[src/rtl/pipelined_adder.sv]
// Pipelined adder/subtractor. The carry chain is cut into nrOfStages equal
// slices; slice k is added in stage k using the carry registered by stage k-1.
// Operand bits not yet consumed ride along with each stage, and finished sum
// slices accumulate, so a whole result leaves the last stage in one cycle.
module pipelined_adder #(
   parameter int unsigned nrOfBits   = 16,
   parameter int unsigned nrOfStages = 2
) (
   input  logic                clock,
   input  logic                reset_n,
   input  logic                inValid,
   output logic                inReady,
   input  logic [nrOfBits-1:0] dataA,
   input  logic [nrOfBits-1:0] dataB,
   input  logic                carryIn,
   input  logic                subtract,
   output logic                outValid,
   input  logic                outReady,
   output logic [nrOfBits-1:0] result,
   output logic                carryOut,
   output logic                overflow,
   output logic                zero
);

   localparam int unsigned sliceWidth = nrOfBits / nrOfStages;
   localparam int unsigned lastStage  = nrOfStages - 1;

   logic                stall;
   logic [nrOfBits-1:0] bEff;

   assign bEff    = subtract ? ~dataB : dataB;
   assign stall   = outValid && !outReady;
   assign inReady = !stall;

   genvar k;
   generate
      for (k = 0; k < nrOfStages; k++) begin : gStage
         // Operand bits still unconsumed at this stage's input; the LSB slice is added here.
         localparam int unsigned inW  = nrOfBits - k * sliceWidth;
         localparam int unsigned sumW = (k + 1) * sliceWidth;

         logic [inW-1:0]        aIn;
         logic [inW-1:0]        bIn;
         logic                  cIn;
         logic                  vIn;
         logic [sliceWidth:0]   sliceSum;
         logic [sumW-1:0]       sumD;
         logic                  validQ;
         logic                  carryQ;
         logic [sumW-1:0]       sumQ;

         if (k == 0) begin : gFirst
            assign aIn  = dataA;
            assign bIn  = bEff;
            assign cIn  = carryIn;
            assign vIn  = inValid;
            assign sumD = sliceSum[sliceWidth-1:0];
         end else begin : gNext
            assign aIn  = gStage[k-1].gRem.aQ;
            assign bIn  = gStage[k-1].gRem.bQ;
            assign cIn  = gStage[k-1].carryQ;
            assign vIn  = gStage[k-1].validQ;
            assign sumD = {sliceSum[sliceWidth-1:0], gStage[k-1].sumQ};
         end

         assign sliceSum = {1'b0, aIn[sliceWidth-1:0]} + {1'b0, bIn[sliceWidth-1:0]}
                         + {{sliceWidth{1'b0}}, cIn};

         // Valid bit, slice carry and accumulated sum advance together unless stalled.
         always_ff @(posedge clock or negedge reset_n) begin
            if (!reset_n) begin
               validQ <= 1'b0;
               carryQ <= 1'b0;
               sumQ   <= '0;
            end else if (!stall) begin
               validQ <= vIn;
               carryQ <= sliceSum[sliceWidth];
               sumQ   <= sumD;
            end
         end

         if (k < lastStage) begin : gRem
            logic [inW-sliceWidth-1:0] aQ;
            logic [inW-sliceWidth-1:0] bQ;

            // Skew the upper operand slices for the stages that still need them.
            always_ff @(posedge clock or negedge reset_n) begin
               if (!reset_n) begin
                  aQ <= '0;
                  bQ <= '0;
               end else if (!stall) begin
                  aQ <= aIn[inW-1:sliceWidth];
                  bQ <= bIn[inW-1:sliceWidth];
               end
            end
         end else begin : gLast
            logic overflowQ;
            logic zeroQ;

            // Flags need the full result and the operand MSBs, all known at this stage.
            always_ff @(posedge clock or negedge reset_n) begin
               if (!reset_n) begin
                  overflowQ <= 1'b0;
                  zeroQ     <= 1'b0;
               end else if (!stall) begin
                  overflowQ <= (aIn[inW-1] == bIn[inW-1])
                            && (sliceSum[sliceWidth-1] != aIn[inW-1]);
                  zeroQ     <= (sumD == '0);
               end
            end
         end
      end
   endgenerate

   assign outValid = gStage[lastStage].validQ;
   assign result   = gStage[lastStage].sumQ;
   assign carryOut = gStage[lastStage].carryQ;
   assign overflow = gStage[lastStage].gLast.overflowQ;
   // A bubble can carry a zero sum; report zero only for real results.
   assign zero     = outValid && gStage[lastStage].gLast.zeroQ;

endmodule
[config.mk]
export PLATFORM = ihp-sg13g2
export DESIGN_NAME = pipelined_adder
export DESIGN_NICKNAME = d
export VERILOG_FILES = /design/src/rtl/pipelined_adder.sv
export SDC_FILE = /design/constraint.sdc
export NUM_CORES = 1
export LEC_CHECK = 0
export ABC_AREA = 1
export BUFFER_PORTS_ARGS = -buffer_cell sg13g2_buf_2
export CAP_MARGIN = 10
export CORE_ASPECT_RATIO = 0.7
export CORE_MARGIN = 20
export CORE_UTILIZATION = 45
export DETAILED_ROUTE_END_ITERATION = 10
export PLACE_DENSITY = 0.72
export SLEW_MARGIN = 15
export SYNTH_ARGS = -nofsm -noshare
export SYNTH_HDL_FRONTEND = slang
export SYNTH_SLANG_ARGS = --single-unit
[constraint.sdc]
create_clock -name clock -period 1.5 [get_ports clock]
set_clock_uncertainty 0.05 [all_clocks]
set_input_delay 0.15 -clock clock [delete_from_list [all_inputs] [get_ports clock]]
set_output_delay 0.15 -clock clock [all_outputs]
set_load 0.02 [all_outputs]
==> results of run 1 <==
## synthesized netlist by cell type, drive strengths merged, types with 2 or more instances
| cell type | count |
|---|---|
| nand2 | 70 |
| dfrbpq | 46 |
| o21ai | 25 |
| xor2 | 24 |
| inv | 20 |
| nor2 | 16 |
| xnor2 | 13 |
| a21oi | 11 |
| buf | 11 |
| mux2 | 10 |
| nand3 | 7 |
| nand3b | 5 |
| nand4 | 2 |
| nor2b | 2 |
## timing repair
| action | CTS | global route |
|---|---|---|
| pin swaps | 3 | 7 |
| resized for setup | 8 | 4 |
| setup buffers | 9 | 2 |
| endpoints found under the setup margin | 5 | 6 |
## layout make-up
cell class / count / area [um^2]
Fill cell: 542 / 4080
Sequential cell: 46 / 2260
Multi-Input combinational cell: 190 / 2010
Timing Repair Buffer: 97 / 813
Clock buffer: 9 / 131
Inverter: 20 / 109
Clock inverter: 2 / 10.9
## worst max-delay path by stage
stage | from | end | slack (ps) | cells past startpoint
2_1_floorplan | gStage[0].gRem.bQ[0]$_DFFE_PN0N_ | gStage[1].gLast.zeroQ$_DFFE_PN0N_ | 110 | 19
3_3_place_gp | gStage[0].gRem.bQ[0]$_DFFE_PN0N_ | gStage[1].gLast.zeroQ$_DFFE_PN0N_ | -40 | 16
3_5_place_dp | gStage[0].gRem.bQ[0]$_DFFE_PN0N_ | gStage[1].gLast.zeroQ$_DFFE_PN0N_ | -80 | 19
4_1_cts | gStage[0].gRem.aQ[0]$_DFFE_PN0N_ | gStage[1].gLast.zeroQ$_DFFE_PN0N_ | 2 | 13
5_1_grt | gStage[0].gRem.aQ[0]$_DFFE_PN0N_ | gStage[1].gLast.zeroQ$_DFFE_PN0N_ | -210 | 19
6_report | gStage[0].gRem.aQ[0]$_DFFE_PN0N_ | gStage[1].gLast.zeroQ$_DFFE_PN0N_ | -50 | 16
## layout by cell type, fill, tap and decap left out
cell type and count:
nor4_1 1, a21oi_2 2, nand2_1 42, dfrbpq_2 2, nor3_2 1, nand3b_1 5
xnor2_1 13, xor2_1 24, a21o_1 1, dfrbpq_1 44, buf_4 9, nand2_2 28
buf_2 60, nand2b_1 1, nor2b_1 2, o21ai_1 25, nand3_1 7, nand4_1 2
buf_1 37, inv_1 22, nor2_2 1, nor2_1 15, a21oi_1 9, or2_1 1
mux2_1 10
## state kept, by name (all words and copies together) (netlist names)
| signal | cells |
|---|---|
| carryOut | 1 |
| gStage.carryQ | 1 |
| gStage.gLast.zeroQ | 1 |
| gStage.gRem.aQ | 8 |
| gStage.gRem.bQ | 8 |
| gStage.sumQ | 8 |
| gStage.validQ | 1 |
| outValid | 1 |
| overflow | 1 |
| result | 16 |
## worst min-delay path: cells and delay by family
kind | cells | cell delay (ps)
AND/OR/NAND/NOR | 1 | 60
buffers and inverters | 1 | 60
AO/OA/AOI/OAI | 1 | 30
## cell families (layout without fill, tap and decap cells)
kind of cell | count (synthesis) | after routing | synth area share, %
flip-flops | 46 | 46 | 50.5
multiplexers | 10 | 10 | 4.07
AO/OA/AOI/OAI | 37 | 37 | 7.73
AND/OR/NAND/NOR | 106 | 106 | 20.3
XOR/XNOR | 37 | 37 | 12.0
buffers and inverters | 31 | 128 | 5.29
## stage by stage
step	total power [uW]	hold WS, ps
final	3520	42.2
after CTS	3530	31.4
after global placement	2980	227
after global routing	3700	18.2
after floorplan	2690	197
after detailed placement	3010	234
## power groups by stage
stage                     sequential, uW  combinational, uW  clock [uW]
final                               2130                909         478
after global routing                2160               1000         539
after CTS                           2130                900         492
after detailed placement            2150                861           0
after global placement              2140                840           0
after floorplan                     2230                460           0
## metal layers
metal	global-route usage [%]	routed length, um	up-vias
Metal1	-	-	1082
Metal5	0	0	-
Metal2	14.1	4220	804
Metal4	0	64	0
Metal3	9.62	3720	8
==> flow_summary.rst, run 1 <==
.. list-table::
   :header-rows: 1

   * - Metric
     - Value
   * - Endpoint kind of the worst setup timing path
     - register
   * - Critical-path maximum fanout
     - 2
   * - DRC
     - 0
   * - Data arrival, critical path
     - around 1600 ps
   * - Count of nets after finishing
     - roughly 400
   * - Post-Route Utilization
     - 56.6%
   * - CTS Root Buffer Type
     - buf_4
   * - Type of the worst setup path
     - reg -> reg
   * - Net switching fraction of the power
     - 24.9%
   * - Vias
     - about 1900
   * - Count of warnings emitted by yosys
     - 1
   * - Remaining number of nets flagged by the antenna check after routing
     - 0
   * - Die Outline Area
     - approximately 20000 um^2
   * - Number of max-capacitance violations reported
     - 0
   * - Placed cells
     - 342
   * - Worst-case headroom to the max-slew limit
     - 90.7%
   * - Peak VDD IR
     - around 11000 uV
   * - Die X
     - 159 um
   * - Post-Syn Instances
     - between 200 and 300
   * - Net switching power
     - around 880 uW
   * - Starting density of the core
     - a little under half
   * - Inserted Diodes
     - 0
   * - Unrepaired setup endpoints after global routing
     - true
   * - Reg-to-reg critical path startpoint
     - gStage[0].gRem.aQ[0]$_DFFE_PN0N_
   * - CTS Buffer Depth
     - 2
   * - Antenna violations before repair
     - 0
   * - Share of the cycle needed by the critical path after routing
     - 103%
   * - Max-slew violation total from the final report
     - 0
   * - Area share of the largest cell type after synthesis
     - between 50% and 60%
   * - Global placement routability congestion
     - 0.513
   * - Shortest period the worst path allows
     - about 1500 ps
   * - Reg2Reg Capture Point
     - gStage[1].gLast.zeroQ$_DFFE_PN0N_
   * - Total CTS buffers
     - 9
   * - Final count of hold timing violations
     - 0
   * - Num tapcells
     - 0
   * - Internal Power
     - around 2600 uW
   * - Hold-fix buffer count after cts
     - 0
   * - Total of flip-flops plus latches after synthesis
     - 46
   * - Combinational group share of total power
     - about a quarter
   * - Growth of design area from synthesis to finish
     - 19.6%
   * - Flop2flop setup slack
     - -50 ps
   * - Hold path depth
     - 3
   * - Critical path data required time
     - 1570 ps
   * - Clock Power Share
     - roughly 14%
   * - Violations in the final reports
     - setup timing
   * - All-Layer GR Usage
     - between 5 and 6%
   * - Final design instance area without fill
     - around 5300 um^2
   * - Worst-skew pair later-pin latency
     - about 230 ps
   * - Share of final-layout standard cells stronger than drive strength 1
     - between 20% and 30%
   * - Hold Path Origin
     - inValid
   * - Transition time at the pin with the least slew margin
     - roughly 230 ps
   * - Number of max-fanout violations in the final report
     - 0
   * - TritonCTS clock tree
     - built
   * - H-tree level count
     - 3
   * - Leading cell types by total area after synthesis
     - dfrbpq_1 (51%), nand2_1 (8.1%), xor2_1 (7.8%), o21ai_1 (5.1%), nand2_2 (4.9%)
   * - Post-Route Setup TNS
     - -107 ps
   * - Worst min-delay path endpoint
     - gStage[0].validQ$_DFFE_PN0N_
   * - Proportion of synthesized chip area in sequential cells
     - 50.5%
   * - Worst Path Buf+Inv
     - 0
   * - DR iter-0 viols
     - between 70 and 80
   * - Final setup fails
     - 4
   * - Cell family with most CP delay
     - simple AND/OR/NAND/NOR gates
   * - Status
     - complete, but fails checks
   * - Static leakage
     - about 0.28 uW
   * - Initial DRT Pass Iterations
     - 4
   * - Final setup slack of the worst path
     - -48.8 ps
   * - Global-route wire length before repair
     - approximately 13000 um
   * - CTS sink cnt
     - 46
   * - Clock-pin transition on the worst setup and hold timing paths
     - roughly 40 ps
   * - Buffers added on ports
     - 58
   * - Post-DP Area
     - 5060 um^2
   * - Mean post-synth cell area
     - ~17 um^2
   * - Largest area contributor in the netlist
     - dfrbpq_1
   * - Post-placement setup slack
     - -81.6 ps
   * - Pin count of the biggest net entering global routing
     - 9
   * - Routed wire per std cell
     - approximately 22 um
   * - Sequential share of power
     - around three fifths
   * - Global route overflow
     - 0
   * - Cell mode on critical path
     - nand2_2
   * - Worst path cell trace
     - xor2_1 -> nand2_2 -> o21ai_1 -> nand2_1 -> o21ai_1 -> nand2_1 -> nand2_2 -> nand2_2 -> nand2_2 -> nand2_2 -> nand2_2 -> xnor2_1 -> nand3_1 -> nor2_1 -> nand2_2 -> nand2_2
   * - Core region area
     - ~9400 um^2
   * - Power density of the placed cells
     - 660 nW/um^2
   * - Cell area after technology mapping
     - about 4500 um^2
   * - Count of distinct cell types in the synthesized netlist
     - 25
   * - Cells on worst reg2reg path
     - 16
   * - Path class of the lowest-slack min-delay path
     - in -> reg
   * - Detailed placer's ending HPWL
     - 6440 um
   * - Standard cell with the maximum stage delay on the critical path
     - dfrbpq_2
   * - Critical Path Source Type
     - register
   * - Largest stage delay, worst path
     - around 200 ps
   * - Number of rows created at floorplan
     - 21
   * - Post-layout instance count excluding filler cells
     - between 300 and 400
   * - Achievable clock frequency
     - between 600 and 700 MHz
   * - I/O pin count
     - 59
   * - Aggregate routed wire length
     - 8010 um
   * - Top flip-flop cell by instance count after synthesis
     - dfrbpq_1
   * - Post-synthesis net count
     - about 310
   * - Number of global-route vias before repair
     - approximately 2100
   * - Via density per instance
     - around 5.2
   * - Die outline height
     - approximately 120 um
Power figures use the tool's default switching activity.
==> run 2: changes to the inputs <==
- HOLD_SLACK_MARGIN: default -> 0.15
==> flow_summary.rst, run 2 (same netlist as run 1, synthesis figures left out) <==
.. list-table::
   :header-rows: 1

   * - Metric
     - Value
   * - Post-Route Setup TNS
     - -89.3 ps (+17.7 ps)
   * - Final setup slack of the worst path
     - -41.3 ps (+7.41 ps)
   * - Antenna violations before repair
     - 0 (unchanged)
   * - DR iter-0 viols
     - 53 (-30%)
   * - Starting density of the core
     - 47.4% (unchanged)
   * - Num tapcells
     - 0 (unchanged)
   * - Growth of design area from synthesis to finish
     - 28.7%
   * - CTS Buffer Depth
     - 2 (unchanged)
   * - Critical Path Source Type
     - register
   * - Shortest period the worst path allows
     - 1540 ps (-7.41 ps)
   * - Worst-case headroom to the max-slew limit
     - 90.6% (-0.11 points)
   * - Aggregate routed wire length
     - 8340 um (+4.1%)
   * - Die outline height
     - 123 um (unchanged)
   * - Data arrival, critical path
     - 1610 ps (about the same)
   * - Detailed placer's ending HPWL
     - 6440 um (unchanged)
   * - Metal2 Routed Length
     - 4460 um (+5.7%)
   * - Number of flip-flops in the largest register
     - 16 (unchanged)
   * - Final setup fails
     - 4 (unchanged)
   * - Global-route wire length before repair
     - 13100 um (+2.2%)
   * - Max-slew violation total from the final report
     - 0 (unchanged)
   * - Count of nets after finishing
     - 432 (+7.5%)
   * - Die Outline Area
     - 19600 um^2 (unchanged)
   * - Transition time at the pin with the least slew margin
     - 235 ps (+2.82 ps)
   * - Total power consumption of the routed design
     - 3570 uW (+1.4%)
   * - Number of max-capacitance violations reported
     - 0 (unchanged)
   * - Unrepaired setup endpoints after global routing
     - true
   * - Reg-to-reg critical path startpoint
     - gStage[0].gRem.aQ[0]$_DFFE_PN0N_
   * - Number of global-route vias before repair
     - 2148 (+4.0%)
   * - Metal4 wire length
     - 82 um (+28%)
   * - TritonCTS clock tree
     - built
   * - Routed wire per std cell
     - 21.2 um (-3.8%)
   * - Reg2Reg Capture Point
     - gStage[1].gLast.zeroQ$_DFFE_PN0N_
   * - Inserted Diodes
     - 0 (unchanged)
   * - I/O pin count
     - 59 (unchanged)
   * - Power density of the placed cells
     - 622 nW/um^2 (-5.7%)
   * - Final count of hold timing violations
     - 0 (unchanged)
   * - Initial DRT Pass Iterations
     - 4 (unchanged)
   * - Violations in the final reports
     - setup timing
   * - Vias
     - 2017 (+6.5%)
   * - Placed cells
     - 342 (unchanged)
   * - Critical path data required time
     - 1570 ps (about the same)
   * - CTS Root Buffer Type
     - buf_4
   * - Clock-pin transition on the worst setup and hold timing paths
     - 50 ps (about the same)
   * - Status
     - complete, but fails checks
   * - Core region area
     - 9410 um^2 (unchanged)
   * - Flop2flop setup slack
     - -40 ps (about the same)
   * - H-tree level count
     - 3 (unchanged)
   * - DRC
     - 0 (unchanged)
   * - CTS sink cnt
     - 46 (unchanged)
   * - Final design instance area without fill
     - 5740 um^2 (+7.6%)
   * - Post-DP Area
     - 5060 um^2 (unchanged)
   * - Critical-path maximum fanout
     - 3 (+1)
   * - Peak VDD IR
     - 11300 uV (+0.18%)
   * - Via density per instance
     - 5.12 (-1.6%)
   * - Number of max-fanout violations in the final report
     - 0 (unchanged)
   * - All-Layer GR Usage
     - 5.91% (+0.11 points)
   * - Most common cell after layout, fill and taps aside
     - buf_2
   * - Worst setup endpoint
     - gStage[1].gLast.zeroQ$_DFFE_PN0N_
   * - Total CTS buffers
     - 9 (unchanged)
   * - Launching element of the worst setup path
     - gStage[0].gRem.aQ[0]$_DFFE_PN0N_
   * - Worst-skew pair later-pin latency
     - 230 ps (about the same)
   * - Remaining number of nets flagged by the antenna check after routing
     - 0 (unchanged)
   * - Achievable clock frequency
     - 649 MHz (+0.48%)
   * - Post-layout instance count excluding filler cells
     - 394 (+8.2%)
   * - Static leakage
     - 0.264 uW (-5.5%)
   * - Die X
     - 159 um (unchanged)
   * - Share of final-layout standard cells stronger than drive strength 1
     - 26.1% (-2.2 points)
   * - Global placement routability congestion
     - 0.513 (unchanged)
   * - Endpoint kind of the worst setup timing path
     - register
   * - Metal3 routed wirelength
     - 3790 um (+1.9%)
   * - Type of the worst setup path
     - reg -> reg
   * - Cells on worst reg2reg path
     - 19 (+3)
   * - Pin count of the biggest net entering global routing
     - 9 (unchanged)
   * - Share of the cycle needed by the critical path after routing
     - 103% (-0.49 points)
   * - Global route overflow
     - 0 (unchanged)
   * - Number of rows created at floorplan
     - 21 (unchanged)
   * - Buffers added on ports
     - 58 (unchanged)
   * - Commonest cells after routing, fill and taps aside
     - buf_2 (60), buf_1 (46), dfrbpq_1 (44)
   * - Path class of the lowest-slack min-delay path
     - in -> reg
-- run 2: critical path: stages, from the launching register on --
cell	delay, ps
dfrbpq_2	200
xor2_1	150
nand2_2	80
o21ai_1	70
nand2_1	70
o21ai_1	60
nand2_1	110
nand2_2	60
nand2_2	50
nand2_2	50
nand2_2	50
nand2_2	50
nand2_2	50
nand2_2	50
nand2_2	60
nand2_2	50
nand2_2	50
nand2_2	40
nand2_2	50
nand2_2	30
-- run 2: final cells by class --
| class | instances | area [um^2] |
|---|---|---|
| Sequential cell | 46 | 2260 |
| Clock buffer | 9 | 131 |
| Timing Repair Buffer | 127 | 1220 |
| Inverter | 20 | 109 |
| Fill cell | 510 | 3670 |
| Clock inverter | 2 | 10.9 |
| Multi-Input combinational cell | 190 | 2010 |
-- run 2: worst min-delay path by stage --
stage               slack, ps                          from                           end  depth (start not counted)
floorplan                 200                       reset_n          carryOut$_DFFE_PN0N_                          0
global placement          230         result[8]$_DFFE_PN0N_         result[8]$_DFFE_PN0N_                          2
detailed placement        230  gStage[0].validQ$_DFFE_PN0N_          outValid$_DFFE_PN0N_                          2
CTS                       190                      dataB[7]  gStage[0].carryQ$_DFFE_PN0N_                          6
global route              200                      dataB[7]  gStage[0].carryQ$_DFFE_PN0N_                          6
finish                    200                      dataB[7]  gStage[0].carryQ$_DFFE_PN0N_                          6
-- run 2: layer usage --
| metal | global-route usage (%) | part of all wire, % | vias to the layer above |
|---|---|---|---|
| Metal1 | - | - | 1140 |
| Metal4 | 0 | 0.98 | 0 |
| Metal3 | 9.67 | 46 | 21 |
| Metal2 | 14.6 | 54 | 856 |
| Metal5 | 0 | 0 | - |
-- run 2: stage by stage --
stage	utilization [%]	setup WS, ps	hold WS (ps)
global placement	53.8	-36.1	227
global route	61.0	-191	201
floorplan	-	108	197
CTS	59.9	1.77	191
detailed placement	53.8	-81.6	234
finish	61.0	-41.3	203
-- run 2: power by group --
part           switching (uW)  internal (uW)
Combinational             524            432
Clock                     256            224
Sequential                107           2020
Total                     887           2680
-- run 2: repair_timing --
action / CTS / global route
setup endpoints to repair: 5 / 9
pin swaps: 3 / 8
endpoints found under the hold margin: 21 / 0
resized for setup: 8 / 6
hold buffers: 21 / 0
setup buffers: 9 / 12
==> run 3: changes to the inputs <==
- CORE_ASPECT_RATIO: 0.7 -> default
- MAX_ROUTING_LAYER: default -> Metal4
==> flow_summary.rst, run 3 (same netlist as run 1, synthesis figures left out) <==
.. list-table::
   :header-rows: 1

   * - Metric
     - Value
   * - H-tree level count
     - 3 (unchanged)
   * - Multi-input gate area in the final layout
     - 2000 um^2 (-0.45%)
   * - Number of rows created at floorplan
     - 25 (+19%)
   * - FF+latch area
     - 2260 um^2 (unchanged)
   * - Count of filler cells inserted in the layout
     - 517 (+1.4%)
   * - Total CTS buffers
     - 9 (unchanged)
   * - Violations in the final reports
     - setup timing
   * - Number of max-capacitance violations reported
     - 0 (unchanged)
   * - Critical-path maximum fanout
     - 3 (unchanged)
   * - Commonest cells after routing, fill and taps aside
     - buf_2 (60), dfrbpq_1 (44), nand2_1 (43)
   * - Post-Route Setup TNS
     - -127 ps (-38.1 ps)
   * - Global-route wire length before repair
     - 12600 um (-4.1%)
   * - Type of the worst setup path
     - reg -> reg
   * - Hold Path Origin
     - dataA[6]
   * - Share of final-layout standard cells stronger than drive strength 1
     - 26.7% (+0.56 points)
   * - Clock Power Share
     - 13.8% (+0.3 points)
   * - Critical Path Source Type
     - register
   * - Count of nets after finishing
     - 420 (-2.8%)
   * - Core region area
     - 9390 um^2 (-0.23%)
   * - Path class of the lowest-slack min-delay path
     - in -> reg
   * - Inserted Diodes
     - 0 (unchanged)
   * - Peak VDD IR
     - 4910 uV (-56%)
   * - I/O pin count
     - 59 (unchanged)
   * - TritonCTS clock tree
     - built
   * - CTS Buffer Depth
     - 2 (unchanged)
   * - Unrepaired setup endpoints after global routing
     - true
   * - Global placement routability congestion
     - 0.631 (+23%)
   * - Starting density of the core
     - 47.5% (+0.11 points)
   * - Final setup fails
     - 4 (unchanged)
   * - Vias
     - 1996 (-1.0%)
   * - Growth of design area from synthesis to finish
     - 26.6%
   * - Static leakage
     - 0.266 uW (+0.71%)
   * - Clock-pin transition on the worst setup and hold timing paths
     - 40 ps (about the same)
   * - Post-Route Utilization
     - 60.1% (-0.86 points)
   * - Detailed placer's ending HPWL
     - 6140 um (-4.7%)
   * - All-Layer GR Usage
     - 8.01% (+2.1 points)
   * - Internal Power
     - 2670 uW (-0.44%)
   * - Antenna violations before repair
     - 0 (unchanged)
   * - Cell mode on critical path
     - nand2_2
   * - CTS Root Buffer Type
     - buf_4
   * - Worst-skew pair later-pin latency
     - 230 ps (about the same)
   * - Remaining number of nets flagged by the antenna check after routing
     - 0 (unchanged)
   * - Number of max-fanout violations in the final report
     - 0 (unchanged)
   * - Largest stage delay, worst path
     - 200 ps (about the same)
   * - Final setup slack of the worst path
     - -54.0 ps (-12.6 ps)
   * - Aggregate routed wire length
     - 8170 um (-2.0%)
   * - Final count of hold timing violations
     - 0 (unchanged)
   * - Max-slew violation total from the final report
     - 0 (unchanged)
   * - Routed wire per std cell
     - 21.4 um (+1.1%)
   * - Buffers added on ports
     - 58 (unchanged)
   * - Num tapcells
     - 0 (unchanged)
   * - Endpoint kind of the worst setup timing path
     - register
   * - Net switching power
     - 875 uW (-1.3%)
   * - Net switching fraction of the power
     - 24.7% (-0.17 points)
   * - Die X
     - 140 um (-12%)
   * - Combinational group share of total power
     - 26.2% (-0.6 points)
   * - Data arrival, critical path
     - 1620 ps (about the same)
   * - Status
     - complete, but fails checks
   * - Achievable clock frequency
     - 644 MHz (-0.81%)
   * - Worst-case headroom to the max-slew limit
     - 90.2% (-0.41 points)
   * - Number of flip-flops in the largest register
     - 16 (unchanged)
   * - Sequential share of power
     - 60.1% (+0.4 points)
   * - Transition time at the pin with the least slew margin
     - 245 ps (+10.4 ps)
   * - Share of the cycle needed by the critical path after routing
     - 104% (+0.84 points)
   * - CTS sink cnt
     - 46 (unchanged)
   * - DR iter-0 viols
     - 82 (+55%)
   * - Critical path data required time
     - 1570 ps (about the same)
   * - Number of global-route vias before repair
     - 2101 (-2.2%)
   * - Launching element of the worst setup path
     - gStage[0].gRem.bQ[0]$_DFFE_PN0N_
   * - Worst path cell trace
     - xor2_1 -> nand2_2 -> o21ai_1 -> nand2_1 -> o21ai_1 -> nand2_1 -> nand2_2 -> nand2_2 -> nand2_2 -> nand2_2 -> nand2_2 -> nand2_2 -> nand2_2 -> nand2_2 -> nand2_2 -> nand2_2 -> nand2_2 -> nand2_2 -> nand2_1
   * - Reg-to-reg critical path startpoint
     - gStage[0].gRem.bQ[0]$_DFFE_PN0N_
   * - Via density per instance
     - 5.23 (+2.1%)
   * - Die outline height
     - 140 um (+13%)
   * - Global route overflow
     - 0 (unchanged)
   * - Initial DRT Pass Iterations
     - 4 (unchanged)
   * - Power density of the placed cells
     - 628 nW/um^2 (+1.0%)
   * - Pin count of the biggest net entering global routing
     - 9 (unchanged)
   * - Post-placement setup slack
     - -46.1 ps (+35.5 ps)
   * - Most common cell after layout, fill and taps aside
     - buf_2
   * - Shortest period the worst path allows
     - 1550 ps (+12.6 ps)
   * - Standard cell with the maximum stage delay on the critical path
     - dfrbpq_2
   * - DRC
     - 0 (unchanged)
   * - Die Outline Area
     - 19500 um^2 (-0.65%)
   * - Worst Path Buf+Inv
     - 0 (unchanged)
   * - Cell family with most CP delay
     - simple AND/OR/NAND/NOR gates
run 3: worst register-to-register path, stage by stage (launching register included):
cell      delay [ps]
dfrbpq_2         200
xor2_1           160
nand2_2           80
o21ai_1           60
nand2_1           80
o21ai_1           70
nand2_1           90
nand2_2           60
nand2_2           50
nand2_2           40
nand2_2           50
nand2_2           50
nand2_2           50
nand2_2           50
nand2_2           70
nand2_2           50
nand2_2           60
nand2_2           50
nand2_2           50
nand2_1           30
run 3: path summary, 6_finish.rpt:
| check | cells after the start | to | slack [ps] |
|---|---|---|---|
| setup / recovery | 19 | gStage[1].gLast.zeroQ$_DFFE_PN0N_ | -50 |
| hold / removal | 5 | gStage[0].sumQ[7]$_DFFE_PN0N_ | 190 |
| setup reg to reg | 19 | gStage[1].gLast.zeroQ$_DFFE_PN0N_ | -50 |
| hold reg to reg | 2 | result[3]$_DFFE_PN0N_ | 240 |
| max in group asynchronous | 4 | gStage[0].sumQ[2]$_DFFE_PN0N_ | 470 |
| min in group asynchronous | 2 | gStage[0].gRem.bQ[0]$_DFFE_PN0N_ | 470 |
run 3: metal layers:
| metal | vias to the layer above | global-route usage, % | wire length, um |
|---|---|---|---|
| Metal4 | 0 | 0 | 2 |
| Metal5 | - | - | 0 |
| Metal2 | 877 | 14.3 | 4520 |
| Metal3 | 2 | 9.35 | 3650 |
| Metal1 | 1117 | - | - |
run 3: layout make-up:
class / instances / share of cell area, %
Clock buffer: 9 / 2.32
Clock inverter: 2 / 0.193
Inverter: 20 / 1.93
Multi-Input combinational cell: 190 / 35.5
Sequential cell: 46 / 40.0
Timing Repair Buffer: 115 / 20.1
run 3: timing repair:
item                                   in CTS  in global routing
pin swaps                                   1                  7
hold buffers                               21                  0
setup buffers                               3                  9
cloned                                      0                  0
resized for setup                           1                 10
setup endpoints to repair                   3                  7
endpoints found under the hold margin      25                  0
run 3: power by group through the flow:
stage / clock network (uW) / registers [uW] / logic (uW)
after detailed placement: 0 / 2150 / 840
after global placement: 0 / 2150 / 819
final: 488 / 2130 / 927
after global routing: 549 / 2150 / 1020
after floorplan: 0 / 2230 / 460
after CTS: 500 / 2130 / 885
run 3: metrics by stage:
| step | instances | hold slack (ps) | total power [uW] | instance area (um^2) |
|---|---|---|---|---|
| 5_1_grt | 382 | 213 | 3720 | 5640 |
| 2_1_floorplan | 267 | 197 | 2690 | 4460 |
| 4_1_cts | 374 | 184 | 3520 | 5550 |
| 6_report | 382 | 191 | 3540 | 5640 |
| 3_5_place_dp | 339 | 229 | 2990 | 5040 |
| 3_3_place_gp | 339 | 230 | 2970 | 5040 |
